==> src/rtl/fixed_dot_accumulator.sv <==
// Accumulates Q16.16 partial dot products per vector and emits one saturated result per vector.
// Optional build macro FIXED_DOT_ACC_RELU_EN clamps negative results to zero (activation stage).
module fixed_dot_accumulator #(
  parameter int DATA_W  = 32,
  parameter int ACC_W   = 48,
  parameter int LATENCY = 2,
  parameter int CNT_W   = 8
) (
  input  logic              clk,
  input  logic              reset,
  input  logic              io_in_valid,
  input  logic              io_in_last,
  output logic              io_in_ready,
  input  logic [DATA_W-1:0] io_psum,
  output logic              io_out_valid,
  input  logic              io_out_ready,
  output logic [DATA_W-1:0] io_out_bits,
  output logic [CNT_W-1:0]  io_out_count,
  output logic              io_out_sat
);

  localparam logic [1:0] IDLE  = 2'd0;
  localparam logic [1:0] ACCUM = 2'd1;
  localparam logic [1:0] HOLD  = 2'd2;

  localparam logic signed [ACC_W-1:0] SAT_MAX = {{(ACC_W-DATA_W+1){1'b0}}, {(DATA_W-1){1'b1}}};
  localparam logic signed [ACC_W-1:0] SAT_MIN = {{(ACC_W-DATA_W+1){1'b1}}, {(DATA_W-1){1'b0}}};

  logic [1:0]              state;
  logic [LATENCY-1:0]      valid_pipe;
  logic [LATENCY-1:0]      last_pipe;
  logic signed [ACC_W-1:0] acc;
  logic signed [ACC_W-1:0] sum;
  logic [CNT_W-1:0]        count;
  logic [CNT_W-1:0]        count_next;
  logic                    blocked;
  logic                    issue;
  logic                    d_valid;
  logic                    d_last;
  logic                    handshake;
  logic [DATA_W-1:0]       result;
  logic                    result_sat;

  assign io_in_ready = !blocked;
  assign issue       = io_in_valid && io_in_ready;
  assign d_valid     = valid_pipe[LATENCY-1];
  assign d_last      = last_pipe[LATENCY-1];
  assign handshake   = io_out_valid && io_out_ready;
  assign sum         = acc + {{(ACC_W-DATA_W){io_psum[DATA_W-1]}}, io_psum};
  assign count_next  = (count == '1) ? count : count + CNT_W'(1);

  always_comb begin
    result     = sum[DATA_W-1:0];
    result_sat = 1'b0;
    if (sum > SAT_MAX) begin
      result     = {1'b0, {(DATA_W-1){1'b1}}};
      result_sat = 1'b1;
    end else if (sum < SAT_MIN) begin
      result     = {1'b1, {(DATA_W-1){1'b0}}};
      result_sat = 1'b1;
    end
`ifdef FIXED_DOT_ACC_RELU_EN
    if (result[DATA_W-1]) begin
      result = '0;
    end
`endif
  end

  always_ff @(posedge clk or posedge reset) begin
    if (reset) begin
      state        <= IDLE;
      valid_pipe   <= '0;
      last_pipe    <= '0;
      acc          <= '0;
      count        <= '0;
      blocked      <= 1'b0;
      io_out_valid <= 1'b0;
      io_out_bits  <= '0;
      io_out_count <= '0;
      io_out_sat   <= 1'b0;
    end else begin
      valid_pipe[0] <= issue;
      last_pipe[0]  <= issue && io_in_last;
      for (int unsigned i = 1; i < LATENCY; i++) begin
        valid_pipe[i] <= valid_pipe[i-1];
        last_pipe[i]  <= last_pipe[i-1];
      end

      // The dot-product pipeline cannot stall, so issue closes once a last is taken
      // and stays closed until the held result is consumed.
      if (issue && io_in_last) begin
        blocked <= 1'b1;
      end else if (handshake) begin
        blocked <= 1'b0;
      end

      case (state)
        IDLE, ACCUM: begin
          if (d_valid) begin
            acc   <= sum;
            count <= count_next;
            if (d_last) begin
              state        <= HOLD;
              io_out_valid <= 1'b1;
              io_out_bits  <= result;
              io_out_count <= count_next;
              io_out_sat   <= result_sat;
            end else begin
              state <= ACCUM;
            end
          end
        end
        HOLD: begin
          if (handshake) begin
            state        <= IDLE;
            io_out_valid <= 1'b0;
            acc          <= '0;
            count        <= '0;
          end
        end
        default: state <= IDLE;
      endcase
    end
  end

endmodule

==> config.mk <==
export PLATFORM = asap7
export DESIGN_NAME = fixed_dot_accumulator
export DESIGN_NICKNAME = d
export VERILOG_FILES = /design/src/rtl/fixed_dot_accumulator.sv
export SDC_FILE = /design/constraint.sdc
export NUM_CORES = 1
export LEC_CHECK = 0
export BUFFER_PORTS_ARGS = -buffer_cell BUFx2_ASAP7_75t_R
export CAP_MARGIN = 20
export CORE_UTILIZATION = 66
export CORNER = BC
export CTS_BUF_LIST = BUFx2_ASAP7_75t_R BUFx4_ASAP7_75t_R BUFx8_ASAP7_75t_R
export DETAILED_ROUTE_END_ITERATION = 12
export PLACE_DENSITY = 0.95
export SETUP_SLACK_MARGIN = 20.0
export SKIP_CTS_REPAIR_TIMING = 1
export SYNTH_ARGS = -nofsm -noshare
export SYNTH_HDL_FRONTEND = slang
export SYNTH_SLANG_ARGS = --single-unit
==> constraint.sdc <==
# times in ps, capacitances in fF
create_clock -name clk -period 629 [get_ports clk]
set_input_delay 125.8 -clock clk [delete_from_list [all_inputs] [get_ports clk]]
set_output_delay 125.8 -clock clk [all_outputs]
set_load 1 [all_outputs]
==> asap7_excerpts/config.mk <==
# Excerpt of asap7/config.mk
# A value set with ?= is a default, which the design's own settings replace.
export DONT_USE_CELLS          = *x1p*_ASAP7* *xp*_ASAP7*
export DONT_USE_CELLS          += SDF* ICG*
export PLACE_DENSITY ?= 0.60
export MIN_ROUTING_LAYER       ?= M2
export MIN_CLK_ROUTING_LAYER   ?= M4
export MAX_ROUTING_LAYER       ?= M7
==> asap7_excerpts/tech.lef <==
# Excerpt of asap7/lef/asap7_tech_1x_201209.lef
LAYER M1
  TYPE ROUTING ;
  DIRECTION VERTICAL ;
  PITCH 0.036 ;
  WIDTH 0.018 ;
END M1
LAYER M2
  TYPE ROUTING ;
  DIRECTION HORIZONTAL ;
  WIDTH 0.018 ;
  PITCH 0.045 0.036 ;
END M2
LAYER M3
  TYPE ROUTING ;
  DIRECTION VERTICAL ;
  PITCH 0.036 ;
  WIDTH 0.018 ;
END M3
LAYER M4
  TYPE ROUTING ;
  DIRECTION HORIZONTAL ;
  PITCH 0.048 ;
  WIDTH 0.024 ;
END M4
LAYER M5
  TYPE ROUTING ;
  DIRECTION VERTICAL ;
  PITCH 0.048 ;
  WIDTH 0.024 ;
END M5
LAYER M6
  TYPE ROUTING ;
  DIRECTION HORIZONTAL ;
  PITCH 0.064 ;
  WIDTH 0.032 ;
END M6
LAYER M7
  TYPE ROUTING ;
  DIRECTION VERTICAL ;
  PITCH 0.064 ;
  WIDTH 0.032 ;
  TYPE ROUTING ;
  DIRECTION VERTICAL ;
END M7
# Excerpt of asap7/lef/asap7sc7p5t_28_R_1x_220121a.lef
SITE asap7sc7p5t
  CLASS CORE ;
  SIZE 0.054 BY 0.270 ;
END asap7sc7p5t
==> asap7_excerpts/setRC.tcl <==
# Excerpt of asap7/setRC.tcl
# kohm/um and fF/um, for estimates until the routed wires are extracted.
set_layer_rc -layer M2 -resistance 4.62311E-02 -capacitance 1.84542E-01
set_layer_rc -layer M3 -resistance 3.63251E-02 -capacitance 1.53955E-01
set_layer_rc -layer M4 -resistance 2.03083E-02 -capacitance 1.89434E-01
set_layer_rc -layer M5 -resistance 1.93005E-02 -capacitance 1.71593E-01
set_layer_rc -layer M6 -resistance 1.18619E-02 -capacitance 1.76146E-01
set_layer_rc -layer M7 -resistance 1.25311E-02 -capacitance 1.47030E-01
set_wire_rc -signal -resistance 3.23151E-02 -capacitance 1.73323E-01
set_wire_rc -clock -resistance 5.13971E-02 -capacitance 1.44549E-01
==> asap7_excerpts/cells.lib <==
/* Parts of the Liberty data used for synthesis and timing (excerpt, values as in the source). It
   holds, for a selection of cell families, the type with the most total area after synthesis (run
   1). It also covers part of the worst setup path after synthesis (run 1). Some of that path's arcs
   have their delay table, in full. Where several tables fit an arc's edges, the slowest sets its
   delay; tables that set no delay on this path are left out. The other tables are samples, cut to
   their first index points. Units and nominal conditions, the same in each file, are given once.
   Other cells, attributes and tables are omitted. */
/* asap7/lib/NLDM/asap7sc7p5t_AO_RVT_FF_nldm_211120.lib.gz */
library (asap7sc7p5t_AO_RVT_FF_nldm_211120) {
  delay_model : table_lookup;
  capacitive_load_unit (1,ff);
  leakage_power_unit : "1pW";
  time_unit : "1ps";
  voltage_unit : "1V";
  nom_temperature : 0;
  nom_voltage : 0.77;
  operating_conditions (PVT_0P77V_0C) {
    process : 1;
    temperature : 0;
    voltage : 0.77;
  }
  cell (AO21x1_ASAP7_75t_R) {
    area : 0.08748;
    leakage_power () {
      value : 82.0151;
    }
    pin (Y) {
      direction : output;
      function : "(A1 * A2) + (B)";
      max_capacitance : 46.08;
    }
    pin (A1) {
      direction : input;
      capacitance : 0.620008;
      rise_capacitance : 0.620008;
      fall_capacitance : 0.611597;
    }
    pin (A2) {
      direction : input;
      capacitance : 0.634173;
      rise_capacitance : 0.634173;
      fall_capacitance : 0.634001;
    }
    pin (B) {
      direction : input;
      capacitance : 0.634463;
      rise_capacitance : 0.626818;
      fall_capacitance : 0.634463;
    }
  }
}
/* asap7/lib/NLDM/asap7sc7p5t_INVBUF_RVT_FF_nldm_220122.lib.gz */
library (asap7sc7p5t_INVBUF_RVT_FF_nldm_211120) {
  lu_table_template (delay_template_7x7_x1) {
    variable_1 : input_net_transition;
    variable_2 : total_output_net_capacitance;
  }
  cell (BUFx6f_ASAP7_75t_R) {
    area : 0.1458;
    pin (Y) {
      direction : output;
      function : "A";
      max_capacitance : 184.32;
      timing () {
        related_pin : "A";
        timing_sense : positive_unate;
        timing_type : combinational;
        cell_rise (delay_template_7x7_x1) {
          index_1 ("5, 10, 20, 40, 80, 160, 320");
          index_2 ("2.88, 5.76, 11.52, 23.04, 46.08, 92.16, 184.32");
          values ( \
            "11.1796, 12.8783, 15.8158, 21.211, 31.6714, 52.4367, 93.878", \
            "12.7552, 14.4453, 17.3573, 22.7503, 33.1754, 54.0266, 95.4381", \
            "15.2904, 17.0001, 19.9247, 25.3504, 35.7968, 56.5456, 97.9057", \
            "18.7636, 20.5212, 23.5191, 28.9429, 39.4394, 60.216, 101.649", \
            "23.2679, 25.1298, 28.2278, 33.6601, 44.03, 64.9119, 106.453", \
            "28.7549, 30.8306, 34.1025, 39.6278, 50.11, 70.8639, 112.367", \
            "34.8474, 37.2272, 40.9109, 46.8083, 57.3144, 77.7961, 119.399" \
          );
        }
      }
    }
    pin (A) {
      direction : input;
      capacitance : 1.33316;
      rise_capacitance : 1.33316;
      fall_capacitance : 1.32962;
    }
  }
  cell (INVx1_ASAP7_75t_R) {
    area : 0.04374;
    leakage_power () {
      value : 32.6162;
    }
    pin (Y) {
      direction : output;
      function : "!A";
      max_capacitance : 46.08;
    }
    pin (A) {
      direction : input;
      capacitance : 0.683716;
      rise_capacitance : 0.683678;
      fall_capacitance : 0.683716;
    }
  }
}
/* asap7/lib/NLDM/asap7sc7p5t_OA_RVT_FF_nldm_211120.lib.gz */
library (asap7sc7p5t_OA_RVT_FF_nldm_211120) {
  lu_table_template (delay_template_7x7_x1) {
    variable_1 : input_net_transition;
    variable_2 : total_output_net_capacitance;
  }
  cell (OA221x2_ASAP7_75t_R) {
    area : 0.23328;
    pin (Y) {
      direction : output;
      function : "(A1 * B1 * C) + (A1 * B2 * C) + (A2 * B1 * C) + (A2 * B2 * C)";
      max_capacitance : 92.16;
      timing () {
        related_pin : "A1";
        timing_sense : positive_unate;
        timing_type : combinational;
        when : "(!A2 * B1 * B2 * C)";
        cell_fall (delay_template_7x7_x1) {
          index_1 ("5, 10, 20, 40, 80, 160, 320");
          index_2 ("1.44, 2.88, 5.76, 11.52, 23.04, 46.08, 92.16");
          values ( \
            "26.4125, 29.2286, 33.7396, 41.3719, 55.2524, 82.258, 135.931", \
            "27.4398, 30.2446, 34.7595, 42.3926, 56.3062, 83.3225, 136.99", \
            "29.664, 32.4743, 36.9942, 44.6356, 58.5588, 85.5694, 139.231", \
            "34.3111, 37.153, 41.68, 49.3185, 63.2487, 90.2456, 143.899", \
            "41.6558, 44.6265, 49.2927, 57.0279, 71.0315, 98.1069, 151.767", \
            "54.0184, 57.1874, 62.0614, 69.9643, 84.1019, 111.196, 164.925", \
            "73.7243, 77.1869, 82.4126, 90.646, 105.003, 132.138, 185.897" \
          );
        }
      }
    }
    pin (A1) {
      direction : input;
      capacitance : 0.961795;
      rise_capacitance : 0.961795;
      fall_capacitance : 0.953844;
    }
    pin (A2) {
      direction : input;
      capacitance : 1.02501;
      rise_capacitance : 1.02501;
      fall_capacitance : 1.00875;
    }
    pin (B1) {
      direction : input;
      capacitance : 0.942725;
      rise_capacitance : 0.942725;
      fall_capacitance : 0.935752;
    }
    pin (B2) {
      direction : input;
      capacitance : 1.00898;
      rise_capacitance : 1.00898;
      fall_capacitance : 0.994162;
    }
    pin (C) {
      direction : input;
      capacitance : 0.985599;
      rise_capacitance : 0.983979;
      fall_capacitance : 0.985599;
    }
  }
}
/* asap7/lib/NLDM/asap7sc7p5t_SIMPLE_RVT_FF_nldm_211120.lib.gz */
library (asap7sc7p5t_SIMPLE_RVT_FF_nldm_250407) {
  lu_table_template (delay_template_7x7) {
    variable_1 : input_net_transition;
    variable_2 : total_output_net_capacitance;
  }
  cell (AND2x2_ASAP7_75t_R) {
    area : 0.08748;
    cell_leakage_power : 91.3895;
    leakage_power () {
      value : 91.3895;
    }
    pin (Y) {
      direction : output;
      function : "(A * B)";
      max_capacitance : 92.16;
    }
    pin (A) {
      direction : input;
      capacitance : 0.565527;
      rise_capacitance : 0.565527;
      fall_capacitance : 0.554236;
    }
    pin (B) {
      direction : input;
      capacitance : 0.577011;
      rise_capacitance : 0.576139;
      fall_capacitance : 0.577011;
    }
  }
  cell (OR3x1_ASAP7_75t_R) {
    area : 0.08748;
    pin (Y) {
      direction : output;
      function : "(A) + (B) + (C)";
      max_capacitance : 46.08;
      timing () {
        related_pin : "B";
        timing_sense : positive_unate;
        timing_type : combinational;
        cell_fall (delay_template_7x7) {
          index_1 ("5, 10, 20, 40, 80, 160, 320");
          index_2 ("0.72, 1.44, 2.88, 5.76, 11.52, 23.04, 46.08");
          values ( \
            "19.2169, 21.7814, 26.0397, 33.4254, 47.1044, 73.8192, 127.044", \
            "20.2748, 22.8326, 27.0857, 34.4821, 48.1633, 74.8882, 128.115", \
            "22.4748, 25.0305, 29.2927, 36.6892, 50.3726, 77.0935, 130.352", \
            "25.9875, 28.6273, 33.0291, 40.5594, 54.3197, 81.0686, 134.302", \
            "31.447, 34.216, 38.7115, 46.3394, 60.2711, 87.1582, 140.417", \
            "40.3625, 43.3191, 47.9924, 55.8124, 69.782, 96.7108, 150.181", \
            "54.7927, 58.0733, 63.2417, 71.4313, 85.6963, 112.686, 165.906" \
          );
        }
      }
    }
    pin (A) {
      direction : input;
      capacitance : 0.653695;
      rise_capacitance : 0.653695;
      fall_capacitance : 0.652467;
    }
    pin (B) {
      direction : input;
      capacitance : 0.613187;
      rise_capacitance : 0.60146;
      fall_capacitance : 0.613187;
    }
    pin (C) {
      direction : input;
      capacitance : 0.646268;
      rise_capacitance : 0.633163;
      fall_capacitance : 0.646268;
    }
  }
  cell (XNOR2x2_ASAP7_75t_R) {
    area : 0.16038;
    cell_leakage_power : 154.365;
    leakage_power () {
      value : 154.365;
    }
    pin (Y) {
      direction : output;
      function : "(A * B) + (!A * !B)";
      max_capacitance : 92.16;
    }
    pin (A) {
      direction : input;
      capacitance : 1.08224;
      rise_capacitance : 1.07583;
      fall_capacitance : 1.08224;
    }
    pin (B) {
      direction : input;
      capacitance : 1.01434;
      rise_capacitance : 1.01434;
      fall_capacitance : 0.918217;
    }
  }
}
/* asap7/lib/NLDM/asap7sc7p5t_SEQ_RVT_FF_nldm_220123.lib */
library (asap7sc7p5t_SEQ_RVT_FF_nldm_220123) {
  power_lut_template (passive_power_template_7x1) {
    variable_1 : input_transition_time;
  }
  cell (DFFASRHQNx1_ASAP7_75t_R) {
    area : 0.37908;
    leakage_power () {
      value : 190.671;
    }
    pin (QN) {
      direction : output;
      function : "IQN";
      max_capacitance : 46.08;
    }
    pin (CLK) {
      direction : input;
      capacitance : 0.503152;
      rise_capacitance : 0.503152;
      fall_capacitance : 0.502958;
      internal_power () {
        when : "(!D * !RESETN * !SETN * !QN)";
        rise_power (passive_power_template_7x1) {
          index_1 ("5, 10");
          values ( \
            "0.3345, 0.32966" \
          );
        }
      }
    }
    pin (D) {
      direction : input;
      capacitance : 0.623429;
      rise_capacitance : 0.623429;
      fall_capacitance : 0.620511;
    }
    pin (RESETN) {
      direction : input;
      capacitance : 0.802909;
      rise_capacitance : 0.802909;
      fall_capacitance : 0.800303;
    }
    pin (SETN) {
      direction : input;
      capacitance : 1.16446;
      rise_capacitance : 1.16211;
      fall_capacitance : 1.16446;
    }
    ff (IQN,IQNN) {
      clear : "!SETN";
      clocked_on : "CLK";
      next_state : "!D";
      preset : "!RESETN";
    }
  }
}
# ---- After elaboration in Yosys (flattened, before gate mapping)
# Cells that the tools add are included.
dict set report totals {
  reg_bits 105
  wordCells 52
}
dict set report op_classes {
  order_cmp 2
  n_addsub 2
  reduce_logical 12
  eq_ne 6
  n_mux 20
}
# op count
set op_table {}
lappend op_table {{two-way mux 48 bit} 2}
lappend op_table {{case mux 48 bit (2 select lines)} 1}
lappend op_table {{two-way mux 32 bit} 2}
lappend op_table {{adder 48 bit} 1}
lappend op_table {{greater-than comparator 48 x 32 -> 1 bit (second input constant)} 1}
lappend op_table {{less-than comparator 48 x 32 -> 1 bit (second input constant)} 1}
lappend op_table {{two-way mux 8 bit} 3}
lappend op_table {{case mux 8 bit (2 select lines)} 1}
lappend op_table {{adder 8 x 1 -> 8 bit (second input constant)} 1}
lappend op_table {{== test 8 bit (second input constant)} 1}
lappend op_table {{two-way mux 1 bit} 6}
lappend op_table {{two-way mux 2 bit} 3}
lappend op_table {{inequality test 2 bit (second input constant)} 3}
lappend op_table {{AND reduction 3 bit} 2}
lappend op_table {{case mux 2 bit (2 select lines)} 1}
lappend op_table {{AND reduction 4 bit} 1}
lappend op_table {{nonzero test 2 bit} 2}
lappend op_table {{logical AND 1 bit} 3}
lappend op_table {{== test 2 x 1 -> 1 bit (second input constant)} 1}
lappend op_table {{== test 2 bit (second input constant)} 1}
lappend op_table {{zero test 2 bit} 1}
lappend op_table {{case mux 1 bit (2 select lines)} 1}
lappend op_table {{AND reduction 2 bit} 1}
lappend op_table {{OR reduction 2 bit} 1}
lappend op_table {{zero test 1 bit} 1}

# ---- Depth between registers and ports, before layout
# Gate-level depths: netlist (run 1).
dict set report logic_depth {
  depth_word 4
  mapped_depth 16
  mapped_depth_nobuf 14
}

# ---- Worst setup path after synthesis (run 1)
# OpenSTA, ideal clock, no wires.
dict set report synth_path {
  path_kind {input to register}
  from {input port io_psum[0]}
  to {register io_out_bits[15]}
  path_slack_ps 158.4
  t_arrival_ps 455.7
  n_path_buf 2
  setup_ps 14.8
  cell_stages 16
  path_cell_list {INVx1 -> NOR2x1 -> FAx1 -> MAJx2 -> OA211x2 -> OR3x1 -> OA211x2 -> BUFx6f -> OA221x2 -> OA211x2 -> OR5x1 -> OR5x1 -> OA21x2 -> NOR2x2 -> BUFx6f -> AO221x2}
}
dict set report synth_between {
  elab_chain_len 4
  elab_cells_between_ends 5
  classes_between {add/sub: 1; order compare: 2; mux: 2}
}
# element line
set synth_lines {}
lappend synth_lines {{start, declared} 14} ;# input logic [DATA_W-1:0] io_psum,
lappend synth_lines {{adder 48 bit (*)} 49} ;# assign sum = acc + {{(ACC_W-DATA_W){io_psum[DATA_W-1]}}, io_psum};
lappend synth_lines {{less-than comparator 48 x 32 -> 1 bit} 58} ;# end else if (sum < SAT_MIN) begin
lappend synth_lines {{two-way mux 32 bit} 58}
lappend synth_lines {{two-way mux 32 bit (*)} 55} ;# if (sum > SAT_MAX) begin
lappend synth_lines {{end signal, assigned} 105} ;# io_out_bits <= result;
lappend synth_lines {{end, declared} 17} ;# output logic [DATA_W-1:0] io_out_bits,
# Every way passes the cells marked *; elsewhere a longest branch is shown, timed or not.
# A chain may end at the register's enable or synchronous reset.

# ---- Worst setup path in the final report (run 1)
dict set report layout_path {
  from {input port io_psum[31]}
  to {register io_out_bits[23]}
}
# Same word-level chain as after synthesis.

# ---- The excerpt's cells in the synthesized netlist (run 1)
# cell count area_um2
set synth_cell_usage {}
lappend synth_cell_usage {DFFASRHQNx1 105 39.803}
lappend synth_cell_usage {XNOR2x2 57 9.142}
lappend synth_cell_usage {AO21x1 77 6.736}
lappend synth_cell_usage {AND2x2 69 6.036}
lappend synth_cell_usage {INVx1 123 5.380}
lappend synth_cell_usage {OR3x1 16 1.400}
lappend synth_cell_usage {BUFx6f 7 1.021}
lappend synth_cell_usage {OA221x2 3 0.700}
lappend synth_cell_usage {{other types (41)} 547 62.140}
lappend synth_cell_usage {total 1004 132.357}

# ---- Cell delays on the worst setup path before layout (run 1)
# OpenSTA, ideal clock, no wires.
dict set report synth_launch {
  path_kind {input to register}
  input_arrival_ps 125.8
}
# cell arc edges in_slew_ps fanout load_fF arc_delay_ps
set synth_arcs {}
lappend synth_arcs {INVx1 A->Y rise->fall 0.0 2 1.71 5.4}
lappend synth_arcs {NOR2x1 B->Y fall->rise 9.0 1 1.65 9.7}
lappend synth_arcs {FAx1 CI->CON rise->fall 17.0 2 2.33 21.3}
lappend synth_arcs {MAJx2 B->Y fall->fall 32.4 2 1.65 28.6}
lappend synth_arcs {OA211x2 A2->Y fall->fall 10.1 2 1.18 23.1}
lappend synth_arcs {OR3x1 B->Y fall->fall 10.6 2 1.59 23.4}
lappend synth_arcs {OA211x2 A1->Y fall->fall 12.8 1 1.33 23.8}
lappend synth_arcs {BUFx6f A->Y fall->fall 11.0 6 4.73 14.7}
lappend synth_arcs {OA221x2 A1->Y fall->fall 7.5 3 2.14 28.3}
lappend synth_arcs {OA211x2 A2->Y fall->fall 11.8 2 1.09 23.4}
lappend synth_arcs {OR5x1 B->Y fall->fall 10.4 1 0.52 27.8}
lappend synth_arcs {OR5x1 B->Y fall->fall 10.3 1 0.65 28.3}
lappend synth_arcs {OA21x2 A2->Y fall->fall 10.9 3 3.64 22.1}
lappend synth_arcs {NOR2x2 A->Y fall->rise 13.5 3 4.00 12.2}
lappend synth_arcs {BUFx6f A->Y rise->rise 22.5 10 5.71 17.4}
lappend synth_arcs {AO221x2 B1->Y rise->rise 9.5 1 0.62 20.4}
dict set report synth_capture {
  t_arrival_ps 455.7
  required_ps 614.2
  path_slack_ps 158.4
}

==> results of run 1 <==
==> per-stage QoR <==
step,utilization,worst slack (ps)
finish,0.732,141
global route,0.732,141
CTS,0.732,158
detailed placement,0.719,101
global placement,0.719,108
floorplan,-,158
==> sequential cells by signal (all words and copies together), names as in the netlist <==
| name | flops |
|---|---|
| acc | 48 |
| blocked | 1 |
| count | 8 |
| io_out_bits | 32 |
| io_out_count | 8 |
| io_out_sat | 1 |
| io_out_valid | 1 |
| last_pipe | 2 |
| state | 2 |
| valid_pipe | 2 |
==> kinds of logic after synthesis <==
family          after synthesis
other cells                   1
xor+xnor                     85
compound gates              311
flops                       105
simple gates                323
buf+inv                     174
fa+ha+maj                     5
==> cell usage in the layout (no fill, tap or decap), drive strengths merged, types with 5 or more instances in the layout <==
master,n
INV,129
OR5,8
AND5,8
OR2,36
TIEHI,105
OR4,11
XNOR2,63
AO32,13
NOR3,6
AO21,78
OAI21,13
OA21,42
OAI22,23
AOI211,9
XOR2,22
OA211,38
AOI21,21
AO22,18
NOR2,32
DFFASRHQN,105
AND4,28
AO221,35
NAND2,49
OR3,16
AOI22,5
AND2,73
BUF,96
AND3,53
==> worst reg2reg max path, delay by kind of cell, from the launching register on <==
kind / cells / stage delay [ps]
and+or+nand+nor: 5 / 131
AOI/OAI and AO/OA: 6 / 191
DFF: 1 / 59
adders and majority gates: 2 / 52
==> final timing paths <==
kind | from | end | slack (ps)
setup / recovery | io_psum[31] | io_out_bits[23] | 141
hold / removal | valid_pipe[0] | valid_pipe[1] | 33
setup reg to reg | acc[0] | io_out_bits[23] | 180
hold reg to reg | valid_pipe[0] | valid_pipe[1] | 33
max in group asynchronous | reset | acc[40] | 364
min in group asynchronous | reset | acc[0] | 105
==> area by class of cell <==
type                       instances  area, um2  area share
tie                              105       4.59      0.0317
inverter                         126       5.57      0.0385
multi-input combinational        724       82.9       0.572
timing repair buffer              87       6.46      0.0446
tap                              104       3.03      0.0209
clock buffer                       9      0.919     0.00634
clock inverter                     7       1.60      0.0111
sequential                       105       39.8       0.275
==> per-layer routing <==
layer / wire length, um / part of all wire / up-vias / GRT usage
M7: 0 / 0 / - / 0
M6: 4 / 0.0013 / 0 / 0
M5: 98 / 0.032 / 4 / 0.0320
M4: 491 / 0.16 / 132 / 0.0409
M3: 1490 / 0.49 / 1089 / 0.285
M2: 936 / 0.31 / 5752 / 0.318
M1: - / - / 3764 / -
==> power groups by stage <==
stage / combinational, mW / clock (mW) / sequential (mW)
2_1_floorplan: 1.17 / 0 / 0.487
3_3_place_gp: 1.26 / 0 / 0.545
3_5_place_dp: 1.27 / 0 / 0.548
4_1_cts: 1.28 / 0.147 / 0.540
5_1_grt: 1.34 / 0.154 / 0.550
6_report: 1.30 / 0.148 / 0.544
==> results.yml, run 1 <==
synth:
  synth_area_leaders: "DFFASRHQNx1 (30%), XNOR2x2 (6.9%), AO21x1 (5.1%)"
  synth-simple-area-share: 0.229
  yosysWarnings: 1
  synth_xor_area_frac: 0.104
  yosysTopAreaCell: "DFFASRHQNx1"
  syn_area_um2: 132
  yosysTopAreaCellShare: 0.301
  ys_top_cells_by_count: "INVx1 (123), DFFASRHQNx1 (105), AO21x1 (77)"
  synth.most_common_cell: "INVx1"
  yosysSeqAreaShare: 0.301
  synth_cell_types: 49
  synth_cells: 1004
  synth_compound_area_frac: 0.287
  synth_comb_area_leader: "compound AO/OA/AOI/OAI gates"
  synth_flop_cell: "DFFASRHQNx1"
  ys_ff_latch: 105
  synth_area_per_cell_um2: 0.132
  async_flop_share: 1.00
  synthAdderAreaFrac: 0.00551
global_routing:
  grt_first_pass_wirelength_mm: 4.75
  grt_max_degree: 70
  grt_pass1_vias: 9544
  grt_usage: 0.138
  overflow: 0
floorplan:
  die_h_um: 16.2
  dieWidth_um: 16.2
  initial_utilization: 0.669
  die_area_um2: 261
  ios: 80
  coreArea_um2: 198
  rows: 52
hold_path:
  whs_path_depth: 1
  hp-class: "flop to flop"
finish:
  syn_to_final_growth_pct: 9.44
  fill_cells: 946
  diodes: 0
  nNetsFinal: 1196
  design_area_um2: 145
  drive_gt1_frac: 0.369
  stdcell_count: 1267
power:
  seqPwrFrac: 0.273
  p_total_mw: 1.99
  power.internal_mw: 1.13
  swShare: 0.434
  p_leak_nw: 78.6
  power.switching_uw: 862
  p_clk_frac: 0.075
  comb_power_share: 0.652
  powerDensity_mw_per_mm2: 13700
  vdd_drop_max_v: 0.00329
timing:
  slew_headroom: 0.108
  skew_ps: 6.68
  final.setup.tns_ps: 0
  tightest_slew_ps: 285
  hold_viol_final: 0
  report.final.setup_viol: 0
  slew_viol_final: 0
  period_minus_slack_ps: 488
  fmax_mhz: 2050
  rsz0062_at_grt: "no"
  fin_crit_sh: 0.775
  holdWs_ps: 33.0
detailed_routing:
  drtPass1Iterations: 4
  wl_mm: 3.02
  drt-initial-drc-count: 334
  vias_per_cell: 8.48
  wl_per_cell_um: 2.39
  via_count: 10700
  ant_nets: 0
  route.detailed.drc: 0
setup_path:
  path_max_fanout: 30
  critPathKind: "input port to flop"
  path_delay_family: "simple AND/OR/NAND/NOR gates"
  cp-start-kind: "input port"
  end_kind: "flop"
  crit_slowest_cell: "AO221x2"
  crit_chain: "BUFx2 > BUFx3 > AND5x1 > AO21x1 > AND2x2 > INVx1 > AND3x1 > OR4x1 > AO211x2 > OR3x1 > OR5x1 > OA21x2 > NOR2x2 > AO221x2"
  crit_arrival_ps: 525
  required_ps: 667
  crit_cells: 14
  reg2reg_depth: 13
  critPathMaxStageDelay_ps: 37
  critPathBufInv: 3
place:
  dp_cells: 1251
  numPortBuffers: 79
  dpl_cell_area_um2: 142
  place.gp.congestion: 0.651
  dp_hpwl_mm: 2.29
clocking:
  tritoncts: "done"
  h-tree-depth: 3
  clock-root-buffer: "BUFx4"
  path_clk_slew_ps: 31
  clkSinkCount: 105
  cts_buffer_depth: 2
  clock_latency_ps: 54
  cts_buffers: 9
run:
  maxCapViolations: 0
status:
  status: "finished, final reports clean"
No activity file was read; power rests on OpenSTA's default activity.
==> run 2: changes to the inputs <==
- CORE_UTILIZATION: 66 -> 56
- PLACE_DENSITY: 0.95 -> 0.91
- clock period: 629 -> 400 ps (I/O delays scaled with it)
==> run 2 against run 1 <==
  * The run now ends with setup timing unresolved
  * Power is 71% higher
  * Non-clock buffer count rose by 114
  * Wire length grew 8.1%
  * Register-to-register slack lost 180 ps
  * Utilization fell by 6.0 points
  * Clock-buffer cell count unchanged
  * Global-route usage shrank 0.97 points
  * First-iteration DRC count is 28% higher
  * Die area increased by 16%
==> results.yml, run 2 (synthesized netlist as in run 1, its figures left out) <==
setup_path:
  path_max_fanout: 32
  crit_chain: "NOR2x2 > FAx1 > MAJx2 > OA211x2 > OR3x1 > BUFx3 > NAND2x1 > AND5x1 > OA31x2 > OR2x2 > AND5x1 > AND4x1 > AOI211x1 > BUFx6f > AO221x2"
  cpMostUsedCell: "AND5x1"
  critPathMaxStageDelay_ps: 60
  cp-start-kind: "flop"
  required_ps: 449
  crit_slowest_cell: "DFFASRHQNx1"
  end_kind: "flop"
  critPathKind: "flop to flop"
  crit_arrival_ps: 451
detailed_routing:
  ant_nets: 0
  vias_per_cell: 8.06
  route.m3.wl_mm: 1.69
  drtPass1Iterations: 5
  drt-initial-drc-count: 427
  wl_m2_um: 960
  wl_per_cell_um: 2.35
  m4_length_um: 501
  wl_mm: 3.27
  route.detailed.drc: 0
  via_count: 11200
clocking:
  path_clk_slew_ps: 31
  cts_buffer_depth: 2
  clock-root-buffer: "BUFx4"
  clock_latency_ps: 56
  clkSinkCount: 105
  cts_buffers: 9
  tritoncts: "done"
  h-tree-depth: 3
finish:
  largest_reg_flops: 48
  diodes: 0
  fill_cells: 1015
  drive_gt1_frac: 0.427
  layout_commonest_cell: "INVx1"
  top_register: "acc"
  multiInputGateArea_um2: 82.9
  reg_top3: "acc: 48 flops, io_out_bits: 32 flops"
  final_cell_mix: "INVx1 (121), BUFx3 (112), DFFASRHQNx1 (105), TIEHIx1 (105), BUFx2 (79)"
  nNetsFinal: 1310
  area.sequential_um2: 39.8
  syn_to_final_growth_pct: 17.8
place:
  numPortBuffers: 79
  place.gp.congestion: 0.630
  dp_hpwl_mm: 2.53
timing:
  worst_slack_ps: -2.27
  rsz0062_at_grt: "yes"
  slew_headroom: 0.410
  hold_viol_final: 0
  slew_viol_final: 0
  report.final.setup_viol: 12
  fmax_mhz: 2490
  tightest_slew_ps: 189
  holdWs_ps: 31.8
  skew_ps: 6.86
  period_minus_slack_ps: 402
  fin_crit_sh: 1.01
floorplan:
  die_area_um2: 302
  rows: 56
  dieWidth_um: 17.4
  coreArea_um2: 232
  ios: 80
  initial_utilization: 0.571
  die_h_um: 17.4
power:
  p_total_mw: 3.40
  p_leak_nw: 88.8
  vdd_drop_max_v: 0.00551
  powerDensity_mw_per_mm2: 21800
status:
  status: "complete, but fails checks"
  violations: "setup timing"
global_routing:
  grt_max_degree: 56
  grt_first_pass_wirelength_mm: 5.06
  grt_pass1_vias: 10100
  grt_usage: 0.129
  overflow: 0
hold_path:
  hp-class: "flop to flop"
run:
  maxCapViolations: 0
==> run 2: where the power goes <==
part / switching, mW / internal, mW / total [mW]
Combinational: 1.08 / 1.24 / 2.32
Clock: 0.172 / 0.0779 / 0.250
Sequential: 0.186 / 0.644 / 0.830
Total: 1.44 / 1.96 / 3.40
==> run 2: critical path, delay by kind of cell, from the launching register on <==
family          cells  cell delay (ps)
flops               1               60
compound gates      4               95
simple gates        7              144
buf+inv             2               42
fa+ha+maj           2               45
==> run 2: layout make-up <==
class,instances,share of cell area
multi-input combinational,724,0.532
sequential,105,0.255
timing repair buffer,201,0.109
inverter,126,0.0364
tie,105,0.0295
tap,112,0.0209
clock inverter,7,0.0109
clock buffer,9,0.00589
==> run 2: through the flow <==
step	utilization	area, um2	std cells	setup TNS (ps)	setup slack (ps)
floorplan	-	137	1108	-211	-7.03
global placement	0.660	153	1369	-924	-29.8
detailed placement	0.660	153	1369	-1075	-35.9
CTS	0.671	156	1385	0	0.612
global route	0.672	156	1389	-194	-8.84
finish	0.672	156	1389	-11.7	-2.27
==> run 2: worst paths after layout <==
check | startpoint | to | slack [ps] | cells past startpoint
max | acc[0] | io_out_bits[12] | -2 | 15
min | last_pipe[0] | last_pipe[1] | 32 | 1
max reg2reg | acc[0] | io_out_bits[12] | -2 | 15
min reg2reg | last_pipe[0] | last_pipe[1] | 32 | 1
max in group asynchronous | reset | io_out_bits[24] | 248 | 3
min in group asynchronous | reset | io_out_bits[4] | 64 | 2
==> run 2: routing by layer <==
layer  global-route usage  up-vias  share of wire
M6                      0        0        0.00092
M7                      0        -              0
M5                 0.0348        4          0.036
M1                      -     3993              -
M3                  0.277     1099           0.52
M2                  0.288     5961           0.29
M4                 0.0237      134           0.15
